[config.mk]
export PLATFORM = ihp-sg13g2
export DESIGN_NAME = array_accumulate_stage_flat
export DESIGN_NICKNAME = d
export VERILOG_FILES = /design/src/rtl/array_accumulate_stage_if.sv /design/src/rtl/array_accumulate_stage.sv /design/src/flat_wrapper.sv
export SDC_FILE = /design/constraint.sdc
export NUM_CORES = 1
export LEC_CHECK = 0
export BUFFER_PORTS_ARGS = -buffer_cell sg13g2_buf_2
export CAP_MARGIN = 5
export CORE_UTILIZATION = 55
export DETAILED_ROUTE_END_ITERATION = 10
export PLACE_DENSITY = 0.74
export SYNTH_ARGS = -nofsm -noshare
export SYNTH_HDL_FRONTEND = slang
export SYNTH_SLANG_ARGS = --single-unit
[constraint.sdc]
create_clock -name clk -period 2.9 [get_ports clk]
set_clock_uncertainty 0.05 [all_clocks]
set_input_delay 0.58 -clock clk [delete_from_list [all_inputs] [get_ports clk]]
set_output_delay 0.58 -clock clk [all_outputs]
set_load 0.01 [all_outputs]
[src/rtl/array_accumulate_stage_if.sv]
// Blocking sync/notify stream bundle: one input word channel and one output word channel.
// The slave side is the accumulate stage; the master side is whoever feeds and drains it.
interface array_accumulate_stage_if #(
    parameter int WIDTH = 32
);
    logic [WIDTH-1:0] b_in;
    logic             b_in_sync;
    logic             b_in_notify;
    logic [WIDTH-1:0] b_out;
    logic             b_out_sync;
    logic             b_out_notify;

    modport master (
        output b_in, b_in_sync, b_out_sync,
        input  b_in_notify, b_out, b_out_notify
    );

    modport slave (
        input  b_in, b_in_sync, b_out_sync,
        output b_in_notify, b_out, b_out_notify
    );
endinterface

[src/rtl/array_accumulate_stage.sv]
// Frame-reduce stage: reads DEPTH signed words, then offers their wrapped sum on b_out.
// Define ARRAY_ACC_MAX_EN to also emit the frame's signed maximum as a second word.
module array_accumulate_stage #(
    parameter int DEPTH = 5,
    parameter int WIDTH = 32
) (
    input  logic                         clk,
    input  logic                         rst,
    array_accumulate_stage_if.slave      bus
);
    localparam int IDX_W = (DEPTH > 1) ? $clog2(DEPTH) : 1;
    localparam logic [IDX_W-1:0] LAST_IDX = IDX_W'(DEPTH - 1);

`ifdef ARRAY_ACC_MAX_EN
    typedef enum logic [1:0] {
        READ      = 2'd0,
        WRITE_SUM = 2'd1,
        WRITE_MAX = 2'd2
    } state_t;
`else
    typedef enum logic [1:0] {
        READ      = 2'd0,
        WRITE_SUM = 2'd1
    } state_t;
`endif

    state_t           state_q, state_d;
    logic [IDX_W-1:0] idx_q, idx_d;
    logic [WIDTH-1:0] acc_q, acc_d;
    logic [WIDTH-1:0] b_out_q, b_out_d;
    logic [WIDTH-1:0] data_buf_q [DEPTH];
    logic [WIDTH-1:0] data_buf_d [DEPTH];
`ifdef ARRAY_ACC_MAX_EN
    logic [WIDTH-1:0] max_q, max_d;
`endif

    // Handshake flags follow the state register directly, so they can never both be high.
    assign bus.b_in_notify  = (state_q == READ);
    assign bus.b_out_notify = (state_q != READ);
    assign bus.b_out        = b_out_q;

    always_comb begin
        state_d    = state_q;
        idx_d      = idx_q;
        acc_d      = acc_q;
        b_out_d    = b_out_q;
        data_buf_d = data_buf_q;
`ifdef ARRAY_ACC_MAX_EN
        max_d      = max_q;
`endif
        case (state_q)
            READ: begin
                if (bus.b_in_sync) begin
                    data_buf_d[idx_q] = bus.b_in;
                    acc_d             = acc_q + bus.b_in;
`ifdef ARRAY_ACC_MAX_EN
                    // First element of a frame seeds the max regardless of its value.
                    if ((idx_q == '0) || ($signed(bus.b_in) > $signed(max_q))) begin
                        max_d = bus.b_in;
                    end
`endif
                    if (idx_q == LAST_IDX) begin
                        idx_d   = '0;
                        b_out_d = acc_q + bus.b_in;
                        state_d = WRITE_SUM;
                    end else begin
                        idx_d = idx_q + 1'b1;
                    end
                end
            end
            WRITE_SUM: begin
                if (bus.b_out_sync) begin
                    acc_d = '0;
`ifdef ARRAY_ACC_MAX_EN
                    b_out_d = max_q;
                    state_d = WRITE_MAX;
`else
                    state_d = READ;
`endif
                end
            end
`ifdef ARRAY_ACC_MAX_EN
            WRITE_MAX: begin
                if (bus.b_out_sync) begin
                    state_d = READ;
                end
            end
`endif
            default: begin
                state_d = READ;
            end
        endcase
    end

    always_ff @(posedge clk or negedge rst) begin
        if (!rst) begin
            state_q <= READ;
            idx_q   <= '0;
            acc_q   <= '0;
            b_out_q <= '0;
            for (int i = 0; i < DEPTH; i++) begin
                data_buf_q[i] <= '0;
            end
`ifdef ARRAY_ACC_MAX_EN
            max_q   <= '0;
`endif
        end else begin
            state_q    <= state_d;
            idx_q      <= idx_d;
            acc_q      <= acc_d;
            b_out_q    <= b_out_d;
            data_buf_q <= data_buf_d;
`ifdef ARRAY_ACC_MAX_EN
            max_q      <= max_d;
`endif
        end
    end
endmodule

[src/flat_wrapper.sv]
// flat-port wrapper written by rule: the top's interface ports become plain ports
module array_accumulate_stage_flat 
#(
    parameter int DEPTH = 5,
    parameter int WIDTH = 32
)
  (clk, rst, bus_b_in, bus_b_in_sync, bus_b_out_sync, bus_b_in_notify, bus_b_out, bus_b_out_notify);
  array_accumulate_stage_if #(.WIDTH(WIDTH)) bus_i ();
  input  logic clk;
  input  logic rst;
  input wire logic [$bits(bus_i.b_in)-1:0] bus_b_in;
  input wire logic [$bits(bus_i.b_in_sync)-1:0] bus_b_in_sync;
  input wire logic [$bits(bus_i.b_out_sync)-1:0] bus_b_out_sync;
  output wire logic [$bits(bus_i.b_in_notify)-1:0] bus_b_in_notify;
  output wire logic [$bits(bus_i.b_out)-1:0] bus_b_out;
  output wire logic [$bits(bus_i.b_out_notify)-1:0] bus_b_out_notify;
  assign bus_i.b_in = bus_b_in;
  assign bus_i.b_in_sync = bus_b_in_sync;
  assign bus_i.b_out_sync = bus_b_out_sync;
  assign bus_b_in_notify = bus_i.b_in_notify;
  assign bus_b_out = bus_i.b_out;
  assign bus_b_out_notify = bus_i.b_out_notify;
  array_accumulate_stage #(.DEPTH(DEPTH), .WIDTH(WIDTH)) u_core (.clk(clk), .rst(rst), .bus(bus_i));
endmodule
==> results of run 1 <==
## worst max-delay path by stage
stage,from,to,slack (ps),cells past startpoint
finish,bus_b_in[0],u_core.acc_q[20],410,15
global route,bus_b_in[0],u_core.bus.b_out[18],280,14
CTS,bus_b_in[0],u_core.acc_q[20],450,15
detailed placement,bus_b_in[0],u_core.acc_q[20],120,15
global placement,bus_b_in[20],u_core.acc_q[31],220,14
floorplan,bus_b_in[0],u_core.acc_q[31],550,14
## cell usage in the layout, fill, tap and decap left out, types with 2 or more instances in the layout
| cell type | count |
|---|---|
| a21oi_2 | 2 |
| nor2_1 | 34 |
| a22oi_1 | 7 |
| o21ai_1 | 93 |
| a21o_1 | 38 |
| buf_8 | 16 |
| buf_1 | 46 |
| dfrbpq_1 | 68 |
| or3_1 | 3 |
| a21oi_1 | 21 |
| nand3_1 | 22 |
| nor3_1 | 28 |
| inv_1 | 24 |
| xnor2_1 | 37 |
| nor2b_1 | 4 |
| xor2_1 | 29 |
| nand4_1 | 6 |
| nand2_1 | 78 |
| a221oi_1 | 9 |
| or2_1 | 12 |
| buf_2 | 69 |
| nand2b_1 | 8 |
| nand3b_1 | 6 |
| nor4_1 | 5 |
| and2_1 | 10 |
## per-layer routing
metal | global-route usage | vias up
Metal5 | 0 | -
Metal4 | 0 | 0
Metal3 | 0.139 | 70
Metal2 | 0.226 | 1935
Metal1 | - | 2236
## logic make-up after synthesis
group,Yosys count,synth area share
AOI/OAI and AO/OA,170,0.210
DFF,68,0.398
xor gates and xnor gates,66,0.115
and+or+nand+nor,220,0.223
buffers and inverters,60,0.0549
## state kept, by name, indices dropped and copies added, names as in the netlist
name and flops:
u_core.acc_q 32, u_core.state_q 1, u_core.bus.b_out 32, u_core.idx_q 3
## final cells by class
| cell class | instances | share of cell area |
|---|---|---|
| Clock inverter | 12 | 0.00696 |
| Sequential cell | 68 | 0.355 |
| Clock buffer | 17 | 0.0418 |
| Timing Repair Buffer | 115 | 0.102 |
| Inverter | 12 | 0.00696 |
| Multi-Input combinational cell | 456 | 0.487 |
## power groups by stage
| stage | sequential (uW) | clock (uW) | combinational (uW) |
|---|---|---|---|
| 2_1_floorplan | 2020 | 0 | 1350 |
| 3_3_place_gp | 2110 | 0 | 1630 |
| 3_5_place_dp | 2120 | 0 | 1670 |
| 4_1_cts | 2110 | 726 | 1690 |
| 5_1_grt | 2160 | 769 | 1890 |
| 6_report | 2110 | 709 | 1690 |
## stage by stage
step,setup slack (ps),instances,util
3_5_place_dp,122,651,0.601
2_1_floorplan,547,584,-
4_1_cts,452,680,0.631
6_report,409,680,0.631
3_3_place_gp,220,651,0.601
5_1_grt,275,680,0.631
## critical path, cell delays in order
cell and delay [ps]:
buf_2 80, a22oi_1 90, o21ai_1 180, a21oi_1 150
a221oi_1 240, buf_1 190, o21ai_1 150, nand4_1 100
nand3_1 140, a221oi_1 230, nor3_2 120, a21oi_2 110
xnor2_1 130, nand3_1 120, nand3b_1 60
==> flow_summary.yaml, run 1 <==
status:
  status: "finished with violations"
  violations: "max-fanout violations"
sta:
  setup-violations-final: 0
  slew_viol_final: 0
  drv_fanout: 1
  whs_ps: 231
  rsz0062_at_grt: "no"
  maxSlewHeadroom: 0.882
  fmax_ghz: 0.401
  worst_pin_slew_ps: 296
  finalCriticalPeriod_ps: 2490
  setup_tns_ps: 0
  hold_viol_final: 0
  period_share: 0.859
grt:
  grt_first_pass_wirelength_um: 26000
  grt_max_degree: 17
  grtUsageTotal: 0.0888
  grt.overflow.total: 0
  antenna_found_initial: 0
  grt_pass1_vias: 4335
yosys:
  synth_most_common_cell: "o21ai_1"
  yosys_register_bits: 68
  synth_ff_type: "dfrbpq_1"
  ys_seq_area_frac: 0.398
  yosys.area.top_type_share: 0.398
  syn_inst: 584
  synth_area_per_cell_um2: 14.3
  yosysTopAreaCell: "dfrbpq_1"
  syn-num-nets: 620
  synthTopCellsByCount: "o21ai_1 (93), nand2_1 (78), dfrbpq_1 (68)"
  syn-cell-area_um2: 8360
  ys.warnings.count: 1
  synth.area.top_cells: "dfrbpq_1 (40%), o21ai_1 (10%), nand2_1 (6.8%)"
  ys_types: 30
critical_path:
  regToRegSetupSlack_ps: 480
  cp.arrival_ps: 2660
  cp-start-kind: "primary input"
  r2r_end: "u_core.acc_q[20]"
  reg2reg_from: "u_core.acc_q[0]"
  worst-path-max-fanout: 6
  end_kind: "flop"
  crit_type: "in -> reg"
  required_ps: 3070
  r2r_cells: 14
placed_design:
  gp_congestion: 0.490
  placed_area_um2: 8930
  portBuffers: 69
  dp_hpwl_um: 12300
floorplan:
  fp.dieW_um: 158
  num_rows: 32
  top_level_ports: 70
  tap_cells: 0
  initial_core_util: 0.563
  fp.dieH_um: 158
  core_area_um2: 14900
  dieArea_um2: 25100
clock_tree:
  cts_tree: "done"
  post-cts-setup-buffers: 0
  cts-resized-gates: 0
  path_clk_slew_ps: 30
  cts_sinks: 68
  insertion_delay_ps: 330
  root_buffer: "buf_4"
  hold_buffers: 0
  cts_buffer_depth: 2
  cts_buffers: 17
  htreeDepth: 4
power_and_ir_drop:
  p_comb_frac: 0.374
  p_total_uw: 4500
  ir_drop_uv: 8080
  power_frac_clock: 0.157
  p_leak_uw: 0.393
  p_switching_uw: 1470
  p_seq_frac: 0.468
  p_int_uw: 3030
  switching_share: 0.327
  power_density_nw_per_um2: 480
cells_and_area:
  seq_area_um2: 3330
  area_growth_pct: 12.2
  multi_input_area_um2: 4570
  nFillCells: 780
  fin_area_um2: 9390
  drive_gt1_frac: 0.134
  nNetsFinal: 706
  n_antenna_cell: 0
routing:
  wl_metal3_um: 6920
  highest_layer: "Metal4"
  via_per_inst: 6.24
  drt_iter0_markers: 311
  route.detailed.drc: 0
  ant_nets: 0
  wl_metal4_um: 319
  vias: 4241
  avgRoutedWirePerCell_um: 23.1
  metal2Wirelength_um: 8470
  first_pass_iters: 4
  wirelength_um: 15700
hold_path:
  hp-class: "reg -> reg"
  hp-start: "u_core.bus.b_out[14]"
  hold_path_end: "u_core.bus.b_out[14]"
  worstHoldPathCells: 2
flow_run:
  drv_cap: 0
Power figures use the tool's default switching activity.
==> run 2, diff against run 1 <==
PLACE_DENSITY = 0.78   (was 0.74)
==> flow_summary.yaml, run 2 (same netlist as run 1, synthesis figures left out) <==
status:
  status: "finished with violations"
  violations: "max-fanout violations"
routing:
  ant_nets: 0
  avgRoutedWirePerCell_um: 23.6
  drt_iter0_markers: 283
  vias: 4375
  via_per_inst: 6.47
  wirelength_um: 16000
  route.detailed.drc: 0
  first_pass_iters: 4
  metal2Wirelength_um: 8640
  wl_metal3_um: 6680
  wl_metal4_um: 653
cells_and_area:
  nFillCells: 805
  seq_area_um2: 3330
  area_growth_pct: 11.9
  final_common_cell: "o21ai_1"
  final_cell_mix: "o21ai_1 (93), nand2_1 (78), buf_2 (70), dfrbpq_1 (68), buf_1 (41)"
  drive_gt1_frac: 0.136
  utilization: 0.630
  nNetsFinal: 702
  n_antenna_cell: 0
  multi_input_area_um2: 4570
grt:
  grt_max_degree: 17
  grt.overflow.total: 0
  grtUsageTotal: 0.0912
  antenna_found_initial: 0
  grt_pass1_vias: 4312
  grt_first_pass_wirelength_um: 26400
floorplan:
  fp.dieW_um: 158
  initial_core_util: 0.563
  top_level_ports: 70
  num_rows: 32
  dieArea_um2: 25100
  tap_cells: 0
  core_area_um2: 14900
  fp.dieH_um: 158
power_and_ir_drop:
  p_total_uw: 4520
  p_leak_uw: 0.391
  power_density_nw_per_um2: 483
  ir_drop_uv: 8130
clock_tree:
  htreeDepth: 4
  insertion_delay_ps: 330
  cts-resized-gates: 0
  post-cts-setup-buffers: 0
  path_clk_slew_ps: 30
  hold_buffers: 0
  cts_buffers: 17
  root_buffer: "buf_4"
  cts_tree: "done"
  cts_buffer_depth: 2
  cts_sinks: 68
placed_design:
  dp_hpwl_um: 12600
  gp_congestion: 0.488
  portBuffers: 69
  place_ws_ps: 156
critical_path:
  crit_family: "compound AO/OA/AOI/OAI gates"
  max_stage_delay_ps: 250
  crit_path_cell_trace: "buf_2, a22oi_1, o21ai_1, a21oi_1, a221oi_1, buf_1, o21ai_1, nand4_1, nand3_1, a221oi_1, nor3_2, a21oi_2, xnor2_1, nor3_1, nand3b_1"
  cp-start-kind: "primary input"
  critPathBufInv: 2
  cp.arrival_ps: 2600
  slowest_stage: "a221oi_1"
  crit_type: "in -> reg"
  end_kind: "flop"
  required_ps: 3060
  worst-path-max-fanout: 6
hold_path:
  hp-class: "reg -> reg"
sta:
  fmax_ghz: 0.410
  drv_fanout: 1
  worst_pin_slew_ps: 365
  hold_viol_final: 0
  slew_viol_final: 0
  rsz0062_at_grt: "no"
  finalCriticalPeriod_ps: 2440
  maxSlewHeadroom: 0.854
  layout_setup_ws_ps: 460
  period_share: 0.841
  setup-violations-final: 0
  setup_tns_ps: 0
flow_run:
  drv_cap: 0
[run 2: cell types whose count changed in the layout (fill, tap and decap cells not counted), sizes merged]
| cell | change |
|---|---|
| buf | -4 |
[run 2: layer usage]
| layer | up-vias | GRT usage | share of wire |
|---|---|---|---|
| Metal2 | 2014 | 0.240 | 0.54 |
| Metal3 | 135 | 0.136 | 0.42 |
| Metal4 | 0 | 0.000550 | 0.041 |
| Metal1 | 2226 | - | - |
| Metal5 | - | 0 | 0 |
[run 2: report_power, final]
group          switching [uW]  internal, uW  total (uW)
logic                     962           745        1710
registers                 254          1860        2110
clock network             275           428         703
total                    1490          3030        4520
[run 2: metrics by stage]
| stage | area, um2 | hold WS, ps | instances |
|---|---|---|---|
| 2_1_floorplan | 8360 | 219 | 584 |
| 3_3_place_gp | 8900 | 220 | 647 |
| 3_5_place_dp | 8900 | 225 | 647 |
| 4_1_cts | 9360 | 235 | 676 |
| 5_1_grt | 9360 | 253 | 676 |
| 6_report | 9360 | 231 | 676 |
[run 2: final timing paths]
check                                startpoint                    to  slack, ps  cells after the start
max                                 bus_b_in[0]      u_core.acc_q[20]        460                     15
min                        u_core.bus.b_out[11]  u_core.bus.b_out[11]        230                      2
max reg2reg                     u_core.acc_q[0]      u_core.acc_q[20]        550                     14
min reg2reg                u_core.bus.b_out[11]  u_core.bus.b_out[11]        230                      2
max in group asynchronous                   rst      u_core.acc_q[10]       1640                      4
min in group asynchronous                   rst      u_core.acc_q[25]        440                      1
[run 2: area by class of cell]
type / instances / area share
multi-input cells: 456 / 0.489
flip-flops and latches: 68 / 0.356
repair buffers: 111 / 0.0997
clock buffers: 17 / 0.0419
clock inverters: 12 / 0.00698
inverters: 12 / 0.00698
[run 2: tightest hold or removal path, delay by kind of cell (launching register included)]
family          cells  cell delay [ps]
flops               1              180
simple gates        1               30
compound gates      1               40
==> run 3, diff against run 2 <==
ABC_AREA = 1   (was default)
PLACE_DENSITY = 0.79   (was 0.78)
clock period = 2.3 ns   (was 2.9 ns; I/O delays follow)
==> flow_summary.yaml, run 3 <==
floorplan:
  core_area_um2: 12500
  num_rows: 29
  dieArea_um2: 22300
  tap_cells: 0
  top_level_ports: 70
  fp.dieH_um: 149
  fp.dieW_um: 149
  initial_core_util: 0.576
routing:
  drt_iter0_markers: 332
  avgRoutedWirePerCell_um: 21.6
  wirelength_um: 15300
  metal2Wirelength_um: 8110
  via_per_inst: 5.65
  first_pass_iters: 5
  route.detailed.drc: 0
  ant_nets: 0
  vias: 4003
  wl_metal4_um: 1160
  wl_metal3_um: 5990
sta:
  hold_viol_final: 0
  worst_pin_slew_ps: 242
  period_share: 1.13
  finalCriticalPeriod_ps: 2600
  maxSlewHeadroom: 0.904
  fmax_ghz: 0.385
  rsz0062_at_grt: "yes"
  slew_viol_final: 0
  layout_setup_ws_ps: -296
  setup-violations-final: 5
  drv_fanout: 1
grt:
  use_metal3: 0.134
  grtUsageTotal: 0.0915
  grt_busiest_layer: "Metal2"
  metal2_usage: 0.244
  grt.overflow.total: 0
  grt_pass1_vias: 3812
  grt_max_degree: 17
  grt_first_pass_wirelength_um: 23300
  antenna_found_initial: 0
  metal4_usage: 0.000828
placed_design:
  dp_hpwl_um: 11000
  place_ws_ps: -283
  placed_cells: 646
  portBuffers: 69
  gp_congestion: 0.488
clock_tree:
  root_buffer: "buf_4"
  cts_sinks: 68
  htreeDepth: 4
  cts_buffers: 17
  hold_buffers: 0
  cts_tree: "done"
  cts_buffer_depth: 2
  insertion_delay_ps: 340
  path_clk_slew_ps: 30
yosys:
  synth.area.top_cells: "dfrbpq_1 (46%), nand2_1 (12%), o21ai_1 (7.7%)"
  ys_seq_area_frac: 0.464
  yosys_register_bits: 68
  syn_inst: 524
  yosys.area.top_type_share: 0.464
  synth_ff_type: "dfrbpq_1"
  yosysTopAreaCell: "dfrbpq_1"
  synth_area_per_cell_um2: 13.7
  synthTopCellsByCount: "nand2_1 (122), dfrbpq_1 (68), inv_1 (61), o21ai_1 (61), nor2_1 (45)"
  ys_types: 24
  synth_most_common_cell: "nand2_1"
  syn-num-nets: 560
  syn-cell-area_um2: 7190
  ys.warnings.count: 1
status:
  violations: "max-fanout violations, negative setup slack"
  status: "finished with violations"
cells_and_area:
  n_antenna_cell: 0
  final_common_cell: "nand2_1"
  area_growth_pct: 23.5
  instances_no_fill: 708
  final_cell_mix: "nand2_1 (122), buf_1 (92), buf_2 (75), inv_1 (73), dfrbpq_1 (65)"
  nFillCells: 609
  drive_gt1_frac: 0.209
  utilization: 0.712
  nNetsFinal: 734
critical_path:
  worst_path_most_repeated_cell: "buf_1"
  end_kind: "flop"
  critPathBufInv: 25
  crit_family: "buffers and inverters"
  max_stage_delay_ps: 150
  crit_type: "in -> reg"
  reg2reg_from: "u_core.acc_q[3]"
  crit_start: "bus_b_in[1]"
  worst-path-max-fanout: 2
  required_ps: 2450
  slowest_stage: "nand3_1"
  cp-start-kind: "primary input"
  cp.arrival_ps: 2750
power_and_ir_drop:
  p_comb_frac: 0.383
  p_leak_uw: 0.279
  p_seq_frac: 0.459
  power_frac_clock: 0.158
  p_switching_uw: 1830
  switching_share: 0.324
  ir_drop_uv: 8460
  power_density_nw_per_um2: 636
  p_int_uw: 3820
hold_path:
  hp-class: "in -> reg"
  hp-start: "bus_b_out_sync"
flow_run:
  drv_cap: 0
run 3: final cells by class:
type / count / area [um2] / share of cell area
Clock buffer: 17 / 392 / 0.0441
Timing Repair Buffer: 167 / 1350 / 0.152
Clock inverter: 12 / 65.3 / 0.00736
Multi-Input combinational cell: 376 / 3350 / 0.377
Sequential cell: 68 / 3340 / 0.376
Inverter: 68 / 390 / 0.0439
run 3: layer usage:
layer   vias to the layer above  part of all wire
Metal5                        -           0.00059
Metal4                        2             0.076
Metal3                      200              0.39
Metal2                     1747              0.53
Metal1                     2054                 -
run 3: cells by family (layout without fill, tap and decap cells):
| family | Yosys count | count (layout) | synth area share |
|---|---|---|---|
| buffers and inverters | 80 | 264 | 0.0709 |
| AOI/OAI and AO/OA | 101 | 101 | 0.132 |
| and+or+nand+nor | 253 | 253 | 0.289 |
| DFF | 68 | 68 | 0.464 |
| xor gates and xnor gates | 22 | 22 | 0.0444 |
run 3: repair_timing:
action                     4_1_cts  5_1_grt
setup buffers                    2       32
hold endpoints to repair         0        0
cloned                           0        0
setup endpoints to repair        2       18
resized for setup                0        5
pin swaps                        0       10
run 3: worst reg2reg max path: cells and delay by family (launching register included):
kind                   cells  stage delay [ps]
AO/OA/AOI/OAI              1              110
buffers and inverters     25             1730
flip-flops                 1              190
AND/OR/NAND/NOR            4              350
run 3: metrics by stage:
stage | hold WS (ps) | power (uW) | area [um2] | setup TNS [ps]
after floorplan | 226 | 3910 | 7190 | -371
after global placement | 227 | 4500 | 8170 | -1950
after detailed placement | 231 | 4590 | 8170 | -3050
after CTS | 227 | 5510 | 8640 | 0
after global routing | 220 | 6010 | 8880 | -3570
final | 234 | 5650 | 8880 | -640
run 3: final timing paths:
| path | end | slack [ps] | cells after the start |
|---|---|---|---|
| setup / recovery | u_core.bus.b_out[3] | -300 | 31 |
| hold / removal | u_core.state_q[0] | 230 | 2 |
| setup reg to reg | u_core.bus.b_out[3] | -290 | 30 |
| hold reg to reg | u_core.bus.b_out[14] | 240 | 2 |
| max in group asynchronous | u_core.acc_q[12] | 1330 | 4 |
| min in group asynchronous | u_core.acc_q[0] | 270 | 1 |
run 3: power by group through the flow:
| stage | registers (uW) | logic, uW | clock network [uW] |
|---|---|---|---|
| final | 2590 | 2160 | 895 |
| after global routing | 2640 | 2420 | 957 |
| after CTS | 2580 | 2030 | 900 |
| after detailed placement | 2600 | 1990 | 0 |
| after global placement | 2580 | 1920 | 0 |
| after floorplan | 2600 | 1310 | 0 |
